<file path="config.mk">
export PLATFORM = asap7
export DESIGN_NAME = proc_control
export DESIGN_NICKNAME = d
export VERILOG_FILES = /design/src/rtl/proc_pkg.sv /design/src/rtl/dec3to8.sv /design/src/rtl/proc_control.sv
export SDC_FILE = /design/constraint.sdc
export NUM_CORES = 1
export LEC_CHECK = 0
export ABC_CLOCK_PERIOD_IN_PS = 300
export BUFFER_PORTS_ARGS = -buffer_cell BUFx4_ASAP7_75t_R
export CELL_PAD_IN_SITES_DETAIL_PLACEMENT = 1
export CELL_PAD_IN_SITES_GLOBAL_PLACEMENT = 2
export CORE_ASPECT_RATIO = 1.2
export CORE_MARGIN = 2.5
export CORE_UTILIZATION = 27
export CORNER = WC
export DETAILED_ROUTE_END_ITERATION = 10
export HOLD_SLACK_MARGIN = 5.0
export PLACE_DENSITY_LB_ADDON = 0.1
export SETUP_SLACK_MARGIN = 50.0
export SLEW_MARGIN = 10
export SYNTH_ARGS = -nofsm -noshare
export SYNTH_HDL_FRONTEND = slang
export SYNTH_SLANG_ARGS = --single-unit
</file>
<file path="constraint.sdc">
# times in ps, capacitances in fF
create_clock -name clk -period 300 [get_ports clk]
set_input_delay 30 -clock clk [delete_from_list [all_inputs] [get_ports clk]]
set_output_delay 30 -clock clk [all_outputs]
set_load 5 [all_outputs]
</file>
<file path="src/rtl/proc_pkg.sv">
// Shared definitions for the processor control FSM: state encoding,
// instruction field layout and opcode constants.
package proc_pkg;

    typedef enum logic [1:0] {
        StT0 = 2'd0,
        StT1 = 2'd1,
        StT2 = 2'd2,
        StT3 = 2'd3
    } state_e;

    typedef struct packed {
        logic [2:0] op;
        logic [2:0] rx;
        logic [2:0] ry;
    } ir_t;

    localparam logic [2:0] OP_MV  = 3'b000;
    localparam logic [2:0] OP_MVI = 3'b001;
    localparam logic [2:0] OP_ADD = 3'b010;
    localparam logic [2:0] OP_SUB = 3'b011;

    // Add and sub are the only multi-cycle instructions.
    function automatic logic is_alu(input logic [2:0] op);
        return (op == OP_ADD) || (op == OP_SUB);
    endfunction

endpackage

</file>
<file path="src/rtl/dec3to8.sv">
// 3-bit index to 8-bit one-hot decoder with enable; all zeros when disabled.
module dec3to8 (
    input  logic       en_i,
    input  logic [2:0] idx_i,
    output logic [7:0] onehot_o
);

    always_comb begin
        onehot_o = 8'h00;
        if (en_i) begin
            onehot_o[idx_i] = 1'b1;
        end
    end

endmodule

</file>
<file path="src/rtl/proc_control.sv">
// Control FSM for a simple bus-based processor: decodes the captured
// instruction into register, ALU and bus-drive enables, one state per cycle.
module proc_control
    import proc_pkg::*;
(
    input  logic       clk,
    input  logic       rst,
    input  logic       run,
    input  logic [8:0] instr,
    output logic [7:0] r_in,
    output logic [7:0] r_out,
    output logic       a_in,
    output logic       g_in,
    output logic       g_out,
    output logic       din_out,
    output logic       addsub,
    output logic       done
);

    state_e state_q, state_d;
    ir_t    ir_q, ir_d;

    logic [7:0] x_oh;
    logic [7:0] y_oh;

    // Decoders are disabled during reset so no enable can leak out.
    dec3to8 u_dec_x (
        .en_i     (rst),
        .idx_i    (ir_q.rx),
        .onehot_o (x_oh)
    );

    dec3to8 u_dec_y (
        .en_i     (rst),
        .idx_i    (ir_q.ry),
        .onehot_o (y_oh)
    );

    always_ff @(posedge clk) begin
        state_q <= state_d;
        ir_q    <= ir_d;
    end

    always_comb begin
        state_d = state_q;
        ir_d    = ir_q;
        unique case (state_q)
            StT0: begin
                if (run) begin
                    ir_d    = ir_t'(instr);
                    state_d = StT1;
                end
            end
            StT1:    state_d = is_alu(ir_q.op) ? StT2 : StT0;
            StT2:    state_d = StT3;
            StT3:    state_d = StT0;
            default: state_d = StT0;
        endcase
        if (!rst) begin
            state_d = StT0;
            ir_d    = '0;
        end
    end

    always_comb begin
        r_in    = 8'h00;
        r_out   = 8'h00;
        a_in    = 1'b0;
        g_in    = 1'b0;
        g_out   = 1'b0;
        din_out = 1'b0;
        addsub  = 1'b0;
        done    = 1'b0;
        unique case (state_q)
            StT0: ;
            StT1: begin
                case (ir_q.op)
                    OP_MV: begin
                        r_out = y_oh;
                        r_in  = x_oh;
                        done  = 1'b1;
                    end
                    OP_MVI: begin
                        din_out = 1'b1;
                        r_in    = x_oh;
                        done    = 1'b1;
                    end
                    OP_ADD, OP_SUB: begin
                        r_out = x_oh;
                        a_in  = 1'b1;
                    end
                    default: done = 1'b1;
                endcase
            end
            StT2: begin
                r_out  = y_oh;
                g_in   = 1'b1;
                addsub = ir_q.op[0];
            end
            StT3: begin
                g_out = 1'b1;
                r_in  = x_oh;
                done  = 1'b1;
            end
            default: ;
        endcase
        if (!rst) begin
            r_in    = 8'h00;
            r_out   = 8'h00;
            a_in    = 1'b0;
            g_in    = 1'b0;
            g_out   = 1'b0;
            din_out = 1'b0;
            addsub  = 1'b0;
            done    = 1'b0;
        end
    end

endmodule

</file>
==> flow_summary.yaml, run 1 <==
drt:
  drc: 0
  routed_wl_um: 385
  drt-vias-per-instance: 5.13
  wl_per_cell_um: 1.75
  vias: 1128
  first_iter_violations: 22
  ant_nets: 0
  drtPass1Iterations: 2
final_layout:
  nNetsFinal: 179
  seq_area_um2: 3.21
  drive_gt1_share_pct: 74.1
  final_util_pct: 49.0
  final_cell_mix: "BUFx6f, BUFx2, OA211x2, BUFx4, DFFHQNx1"
  nFillCells: 303
  design_area_um2: 22.2
  antenna_cells: 0
  layout_commonest_cell: "BUFx6f"
  stdcell_count: 220
  multiInputGateArea_um2: 8.21
  area_growth_pct: 74.0
die:
  dieArea_um2: 141
  ios: 34
  start_util_pct: 28.1
  rows: 27
  floorplan.die.width_um: 11.3
  dieHeight_um: 12.5
  core_region_area_um2: 45.3
clock_network:
  h-tree-depth: 1
  cts_sinks: 11
  cts-root-buf: "BUFx2"
  cts.reportedPaths.clkPinSlew_ps: 30
  cts.path.max_buffers: 2
  cts_tree: "done"
  clk_latency_ps: 59
  cts_hold_buf: 0
  cts_buffers: 3
worst_setup_path:
  path_max_fanout: 7
  end_kind: "output port"
  crit_type: "register to output port"
  worstPathRequired_ps: 270
  arrival_ps: 378
  rr_worst_depth: 8
  r2r_setup_slack_ps: -83
  timing.rr.end: "ir_q[1]"
  r2r_start: "state_q[1]"
  crit_path_start_kind: "register"
timing:
  finClkSkew_ps: 3.87
  fmax_mhz: 2450
  hold_violations: 0
  fin_crit_ps: 408
  tightest_slew_ps: 98.0
  relSlewSlack_pct: 69.4
  setup_viol: 33
  rsz0062_at_grt: "true"
  timing.final.crit_share_pct: 136
  slew_violations: 0
  layout_setup_ws_ps: -108
place:
  dpl.hpwl_um: 308
  place_congestion: 0.475
  place.port_buffers: 33
  placed_area_um2: 18.3
  dp.cells: 200
synthesis:
  syn_inst: 109
  yosysTopAreaCell: "DFFHQNx1"
  yosys-top-cells-area: "DFFHQNx1, BUFx6f, OA211x2, AND2x2, NAND2x1"
  seq_area_frac_synth_pct: 25.2
  syn_area_um2: 12.7
  avgSynthCellArea_um2: 0.117
  synthesis.nets: 121
  ys_ff_latch: 11
  yosysTopAreaCellShare_pct: 25.2
  synth.distinct_cells: 21
  ys_warn_count: 1
pwr:
  seqPwrFrac_pct: 41.1
  ir_drop_uv: 992
  power.switching_uw: 29.7
  power.switching_fraction_pct: 30.0
  p_comb_share_pct: 37.5
  p_clk_share_pct: 21.5
  p_total_uw: 98.9
  p_leak_nw: 467
  power_density_nw_per_um2: 4460
  p_int_uw: 68.8
hold_path:
  whs_endpoint: "state_q[1]"
  min_from: "rst"
  hp-class: "input pin to register"
  hold_depth: 2
global_routing:
  grt_pass1_vias: 1183
  gr-usage-all-layers_pct: 3.48
  grt_max_degree: 11
  grt_pass1_wl_um: 611
  gr-total-overflow: 0
run_status:
  violations: "setup timing"
  status: "finished, violations left"
flow_run:
  maxCapViolCount: 0
## metal layers
metal	global-route usage (%)	vias to the layer above	routed length, µm
M4	1.73	24	31
M6	0	0	0
M2	6.22	573	139
M5	1.72	0	27
M7	0	-	0
M1	-	480	-
M3	7.26	51	188
## worst max-delay path, stage by stage (launching register included)
cell and delay, ps:
DFFHQNx1 101, INVx1 22, AND4x2 69, AND3x1 49, AO32x1 45, BUFx6f 32
## worst max path at each step
stage,startpoint,endpoint,slack [ps],cells after the start
finish,ir_q[7],r_out[5],-108,5
global route,ir_q[7],r_out[5],-123,5
floorplan,state_q[1],ir_q[6],-43,7
detailed placement,ir_q[7],r_out[4],-43,5
CTS,ir_q[7],r_out[5],-107,5
global placement,ir_q[7],r_out[4],-40,5
## Yosys cell counts
cell type and instances:
AND2x2 15, OA211x2 12, DFFHQNx1 11, BUFx6f 10
NAND2x1 10, AND3x1 9, AO21x1 7, BUFx2 7
INVx1 7, AND5x1 4, AO32x1 3, NOR2x1 3
AND3x2 2, INVx2 2, AND4x2 1, AO22x1 1
BUFx12f 1, BUFx4 1, INVx3 1, OA21x2 1
OR3x1 1
## final cells by class
cell class | instances | area share (%)
tap | 54 | 7.10
sequential | 11 | 14.5
inverter | 10 | 2.24
timing repair buffer | 72 | 37.9
multi-input combinational | 69 | 37.0
clock buffer | 4 | 1.31
## power by group through the flow
stage / Combinational [mW] / Sequential, mW / Clock (mW)
finish: 0.0371 / 0.0406 / 0.0212
global route: 0.0390 / 0.0409 / 0.0228
CTS: 0.0353 / 0.0406 / 0.0215
detailed placement: 0.0304 / 0.0418 / 0
global placement: 0.0302 / 0.0418 / 0
floorplan: 0.0263 / 0.0424 / 0
## logic make-up after synthesis
| group | after synthesis | share of synthesized area [%] |
|---|---|---|
| AND/OR/NAND/NOR | 45 | 32.3 |
| buffers and inverters | 29 | 22.2 |
| AO/OA/AOI/OAI | 24 | 20.4 |
| flip-flops | 11 | 25.2 |
## flip-flops by register name, summed over array words and instances (netlist names)
| register | count |
|---|---|
| ir_q | 9 |
| state_q | 2 |
## per-stage QoR
stage / setup TNS, ps / setup slack (ps) / hold slack [ps]
finish: -2596 / -108 / 25.5
global route: -3001 / -123 / 21.4
CTS: -2450 / -107 / 24.0
detailed placement: -732 / -42.7 / 91.6
global placement: -684 / -40.1 / 92.9
floorplan: -364 / -42.6 / 85.9
## repair_timing
action | in CTS | in global routing
cloned | 2 | 0
pin swaps | 24 | 4
hold endpoints to repair | 0 | 0
resized for setup | 66 | 12
setup buffers | 10 | 4
endpoints found under the setup margin | 32 | 33
Note: power is estimated with default switching activity, not from simulation.
==> inputs of run 2 (changes only) <==
--- a/config.mk
+++ b/config.mk
@@ -16,7 +16,6 @@
 export DETAILED_ROUTE_END_ITERATION = 10
 export HOLD_SLACK_MARGIN = 5.0
 export PLACE_DENSITY_LB_ADDON = 0.1
-export SETUP_SLACK_MARGIN = 50.0
 export SLEW_MARGIN = 10
 export SYNTH_ARGS = -nofsm -noshare
 export SYNTH_HDL_FRONTEND = slang
==> flow_summary.yaml, run 2 (synthesized netlist as in run 1, its figures left out) <==
run_status:
  status: "finished, violations left"
  violations: "setup timing"
timing:
  rsz0062_at_grt: "true"
  relSlewSlack_pct: 70.0
  setup_viol: 33
  slew_violations: 0
  timing.final.crit_share_pct: 135
  finalSetupTns_ps: -2586
  layout_setup_ws_ps: -105
  tightest_slew_ps: 96.0
  fin_crit_ps: 405
  finClkSkew_ps: 3.60
  hold_violations: 0
  fmax_mhz: 2470
drt:
  vias: 1081
  drtPass1Iterations: 2
  drt-vias-per-instance: 5.10
  drc: 0
  wl_m3_um: 183
  wl_m4_um: 38
  wl_per_cell_um: 1.72
  ant_nets: 0
  routed_wl_um: 365
  m2Wirelength_um: 122
  first_iter_violations: 34
hold_path:
  hp-class: "input pin to register"
  hold_depth: 2
  min_from: "instr[0]"
clock_network:
  cts.path.max_buffers: 2
  cts-root-buf: "BUFx2"
  clk_latency_ps: 59
  cts_tree: "done"
  cts_sinks: 11
  cts_buffers: 3
  cts.reportedPaths.clkPinSlew_ps: 33
  h-tree-depth: 1
place:
  placed_area_um2: 17.3
  place.port_buffers: 33
  dp.cells: 199
  dpl.hpwl_um: 303
  place_congestion: 0.474
final_layout:
  drive_gt1_share_pct: 71.5
  area_growth_pct: 65.1
  design_area_um2: 21.0
  largest_register_ff_count: 9
  top_regs: "ir_q x9, state_q x2"
  nFillCells: 299
  layout_commonest_cell: "BUFx6f"
  nNetsFinal: 171
  antenna_cells: 0
  final_cell_mix: "BUFx6f, BUFx2, OA211x2, BUFx4, DFFHQNx1"
  final_util_pct: 46.5
  stdcell_count: 212
  top_register: "ir_q"
die:
  ios: 34
  dieArea_um2: 141
  start_util_pct: 28.1
  rows: 27
  dieHeight_um: 12.5
  core_region_area_um2: 45.3
  floorplan.die.width_um: 11.3
worst_setup_path:
  critPathLaunch: "ir_q[7]"
  arrival_ps: 375
  rr_worst_depth: 8
  crit_path_start_kind: "register"
  r2r_start: "state_q[1]"
  worstPathRequired_ps: 270
  crit_type: "register to output port"
  path_max_fanout: 7
  end_kind: "output port"
pwr:
  p_leak_nw: 440
  p_total_uw: 105
  power_density_nw_per_um2: 4990
  ir_drop_uv: 1190
global_routing:
  grt_pass1_wl_um: 546
  gr-total-overflow: 0
  gr-usage-all-layers_pct: 3.13
  grt_max_degree: 19
  grt_pass1_vias: 1104
flow_run:
  maxCapViolCount: 0
[run 2: changes by cell type in the layout (fill, tap and decap cells not counted), moves of 2 or more]
cell and change:
AND3x2 +2, AND3x4 -3, BUFx2 -4, BUFx6f -6
[run 2: where the power goes]
part,switching (mW),internal (mW)
sequential,0.00311,0.0374
clock,0.0116,0.0188
combinational,0.0148,0.0187
[run 2: worst paths after layout]
check	slack, ps	end
worst min register to register	149	state_q[1]
worst max register to register	-89	ir_q[3]
worst max-delay path	-105	r_out[4]
worst min-delay path	29	ir_q[0]
[run 2: routing by layer]
metal	vias to the layer above	GRT usage (%)	part of all wire (%)
M7	-	0	0
M6	0	0	0
M5	0	1.39	5.5
M4	21	2.11	10
M3	46	6.39	50
M2	550	5.38	33
M1	464	-	-
[run 2: through the flow]
stage | setup WS, ps | hold slack, ps
after global routing | -119 | 22.6
after CTS | -107 | 27.2
final | -105 | 28.7
after floorplan | -42.6 | 85.9
after global placement | -37.2 | 97.5
after detailed placement | -40.1 | 98.0
[run 2: worst max-delay path: stages (launching register included)]
cell	delay, ps
DFFHQNx1	98
INVx1	22
AND4x2	68
AND3x1	50
AO32x1	44
BUFx6f	32
[run 2: area by class of cell]
cell class	count	area [µm²]	share of cell area [%]
Multi-Input combinational cell	69	7.77	36.9
Clock buffer	4	0.423	2.01
Tap cell	54	1.57	7.48
Inverter	10	0.496	2.36
Sequential cell	11	3.21	15.2
Timing Repair Buffer	64	7.57	36.0
[run 2: timing repair]
| action | in CTS | in global routing |
|---|---|---|
| cloned | 0 | 2 |
| setup buffers | 4 | 4 |
| hold buffers | 0 | 0 |
| setup endpoints to repair | 31 | 32 |
| pin swaps | 8 | 11 |
| resized for setup | 47 | 34 |
==> inputs of run 3 (changes only) <==
--- a/config.mk
+++ b/config.mk
@@ -9,7 +9,7 @@
 export BUFFER_PORTS_ARGS = -buffer_cell BUFx4_ASAP7_75t_R
 export CELL_PAD_IN_SITES_DETAIL_PLACEMENT = 1
 export CELL_PAD_IN_SITES_GLOBAL_PLACEMENT = 2
-export CORE_ASPECT_RATIO = 1.2
+export CORE_ASPECT_RATIO = 2
 export CORE_MARGIN = 2.5
 export CORE_UTILIZATION = 27
 export CORNER = WC
==> constraint.sdc (replaced) <==
# times in ps, capacitances in fF
create_clock -name clk -period 300 [get_ports clk]
set_input_delay 30 -clock clk [delete_from_list [all_inputs] [get_ports clk]]
set_output_delay 30 -clock clk [all_outputs]
set_load 2 [all_outputs]
==> flow_summary.yaml, run 3 (synthesized netlist as in run 1, its figures left out) <==
run_status:
  status: "finished, violations left"
  violations: "setup timing"
worst_setup_path:
  end_kind: "output port"
  crit_chain: "INVx1 -> AND4x2 -> AND3x1 -> AO32x1 -> BUFx6f"
  timing.critical_path.slowest_cell_delay_ps: 100
  crit_path_start_kind: "register"
  crit_slowest_cell: "DFFHQNx1"
  rr_worst_depth: 6
  worstPathRequired_ps: 270
  crit_type: "register to output port"
  path_max_fanout: 7
  r2r_setup_slack_ps: -44
  arrival_ps: 374
  timing.rr.end: "ir_q[1]"
  r2r_start: "state_q[1]"
die:
  start_util_pct: 28.1
  ios: 34
  rows: 35
  dieArea_um2: 145
  floorplan.die.width_um: 9.86
  core_region_area_um2: 45.4
  dieHeight_um: 14.7
pwr:
  p_total_uw: 92.7
  power_density_nw_per_um2: 4750
  p_leak_nw: 358
  ir_drop_uv: 1320
final_layout:
  nNetsFinal: 165
  layout_commonest_cell: "BUFx4"
  largest_register_ff_count: 9
  final_cell_mix: "BUFx4, BUFx2, BUFx6f, AND2x2, OA211x2"
  top_register: "ir_q"
  drive_gt1_share_pct: 67.8
  antenna_cells: 0
  area_growth_pct: 53.2
  nFillCells: 322
  top_regs: "ir_q x9, state_q x2"
clock_network:
  cts_sinks: 11
  cts-root-buf: "BUFx2"
  h-tree-depth: 1
  clk_latency_ps: 59
  cts.path.max_buffers: 2
  cts_tree: "done"
  cts.reportedPaths.clkPinSlew_ps: 33
  cts_buffers: 3
  cts_hold_buf: 0
timing:
  slew_violations: 0
  tightest_slew_ps: 98.4
  setup_viol: 31
  finClkSkew_ps: 2.93
  rsz0062_at_grt: "true"
  timing.final.crit_share_pct: 135
  relSlewSlack_pct: 69.2
  fmax_mhz: 2480
  hold_violations: 0
  fin_crit_ps: 404
  layout_setup_ws_ps: -104
global_routing:
  grt_max_degree: 13
  grt_pass1_vias: 1062
  gr-total-overflow: 0
  gr-usage-all-layers_pct: 3.08
  grt_pass1_wl_um: 551
drt:
  first_iter_violations: 26
  drt-vias-per-instance: 4.65
  wl_per_cell_um: 1.66
  drc: 0
  routed_wl_um: 368
  drtPass1Iterations: 2
  ant_nets: 0
  vias: 1032
flow_run:
  maxCapViolCount: 0
place:
  dpl.hpwl_um: 318
  place.port_buffers: 33
  post-place-ws_ps: -38.2
  place_congestion: 0.470
hold_path:
  whs_endpoint: "ir_q[4]"
  hp-class: "input pin to register"
  min_from: "instr[4]"
  hold_depth: 2
==> run 3: cell count changes in the layout (fill, tap and decap cells not counted), moves of 2 or more <==
| cell | change |
|---|---|
| BUFx6f | -11 |
| BUFx4 | +10 |
| AND2x2 | +5 |
| AND2x4 | -5 |
| AO21x1 | +4 |
| AO21x2 | -4 |
| AND3x4 | -2 |
| BUFx12f | -2 |
==> run 3: where the power goes <==
part | switching (mW) | internal [mW] | leakage, nW
clock network | 0.0114 | 0.0105 | 3.77
logic | 0.0129 | 0.0168 | 324
registers | 0.00322 | 0.0375 | 30.8
==> run 3: area by class of cell <==
| cell class | count | area [µm²] | area share [%] |
|---|---|---|---|
| multi-input combinational | 69 | 7.26 | 37.2 |
| tap | 70 | 2.04 | 10.5 |
| clock buffer | 4 | 0.292 | 1.49 |
| sequential | 11 | 3.21 | 16.4 |
| inverter | 10 | 0.496 | 2.54 |
| timing repair buffer | 58 | 6.23 | 31.9 |
==> run 3: worst max path at each step <==
| stage | from | endpoint | slack [ps] | depth (start not counted) |
|---|---|---|---|---|
| 2_1_floorplan | state_q[1] | ir_q[6] | -43 | 7 |
| 6_report | ir_q[7] | r_out[4] | -104 | 5 |
| 3_5_place_dp | ir_q[7] | r_out[4] | -38 | 5 |
| 3_3_place_gp | state_q[0] | r_out[4] | -34 | 5 |
| 4_1_cts | ir_q[7] | r_out[4] | -105 | 5 |
| 5_1_grt | ir_q[7] | r_out[4] | -116 | 5 |
==> run 3: critical path, delay by kind of cell, from the launching register on <==
family / cells / cell delay [ps]
AND/OR/NAND/NOR: 2 / 116
buffers and inverters: 2 / 50
flip-flops: 1 / 100
AO/OA/AOI/OAI: 1 / 46
==> run 3: repair_timing <==
item,in CTS,in global routing
endpoints found under the setup margin,31,32
gates resized for setup,38,10
setup buffers,2,3
cloned,2,0
pin swaps,12,8
hold endpoints to repair,0,0
==> run 3: layer usage <==
metal	routed length, µm	up-vias	GRT usage (%)	share of wire, %
M7	0	-	0	0
M6	0	0	0	0
M5	31	0	2.06	8.4
M4	27	23	1.43	7.3
M3	192	43	7.03	52
M2	116	514	4.40	32
M1	-	452	-	-
==> run 3: metrics by stage <==
step	hold WS (ps)	instance area, µm²	util, %	instances	setup TNS (ps)
6_report	28.2	19.5	43.0	222	-2124
3_5_place_dp	96.8	17.3	38.2	211	-544
5_1_grt	25.1	19.5	43.0	222	-2524
2_1_floorplan	85.9	12.9	-	109	-306
4_1_cts	26.9	19.0	41.7	219	-1939
3_3_place_gp	97.5	17.3	38.2	211	-470
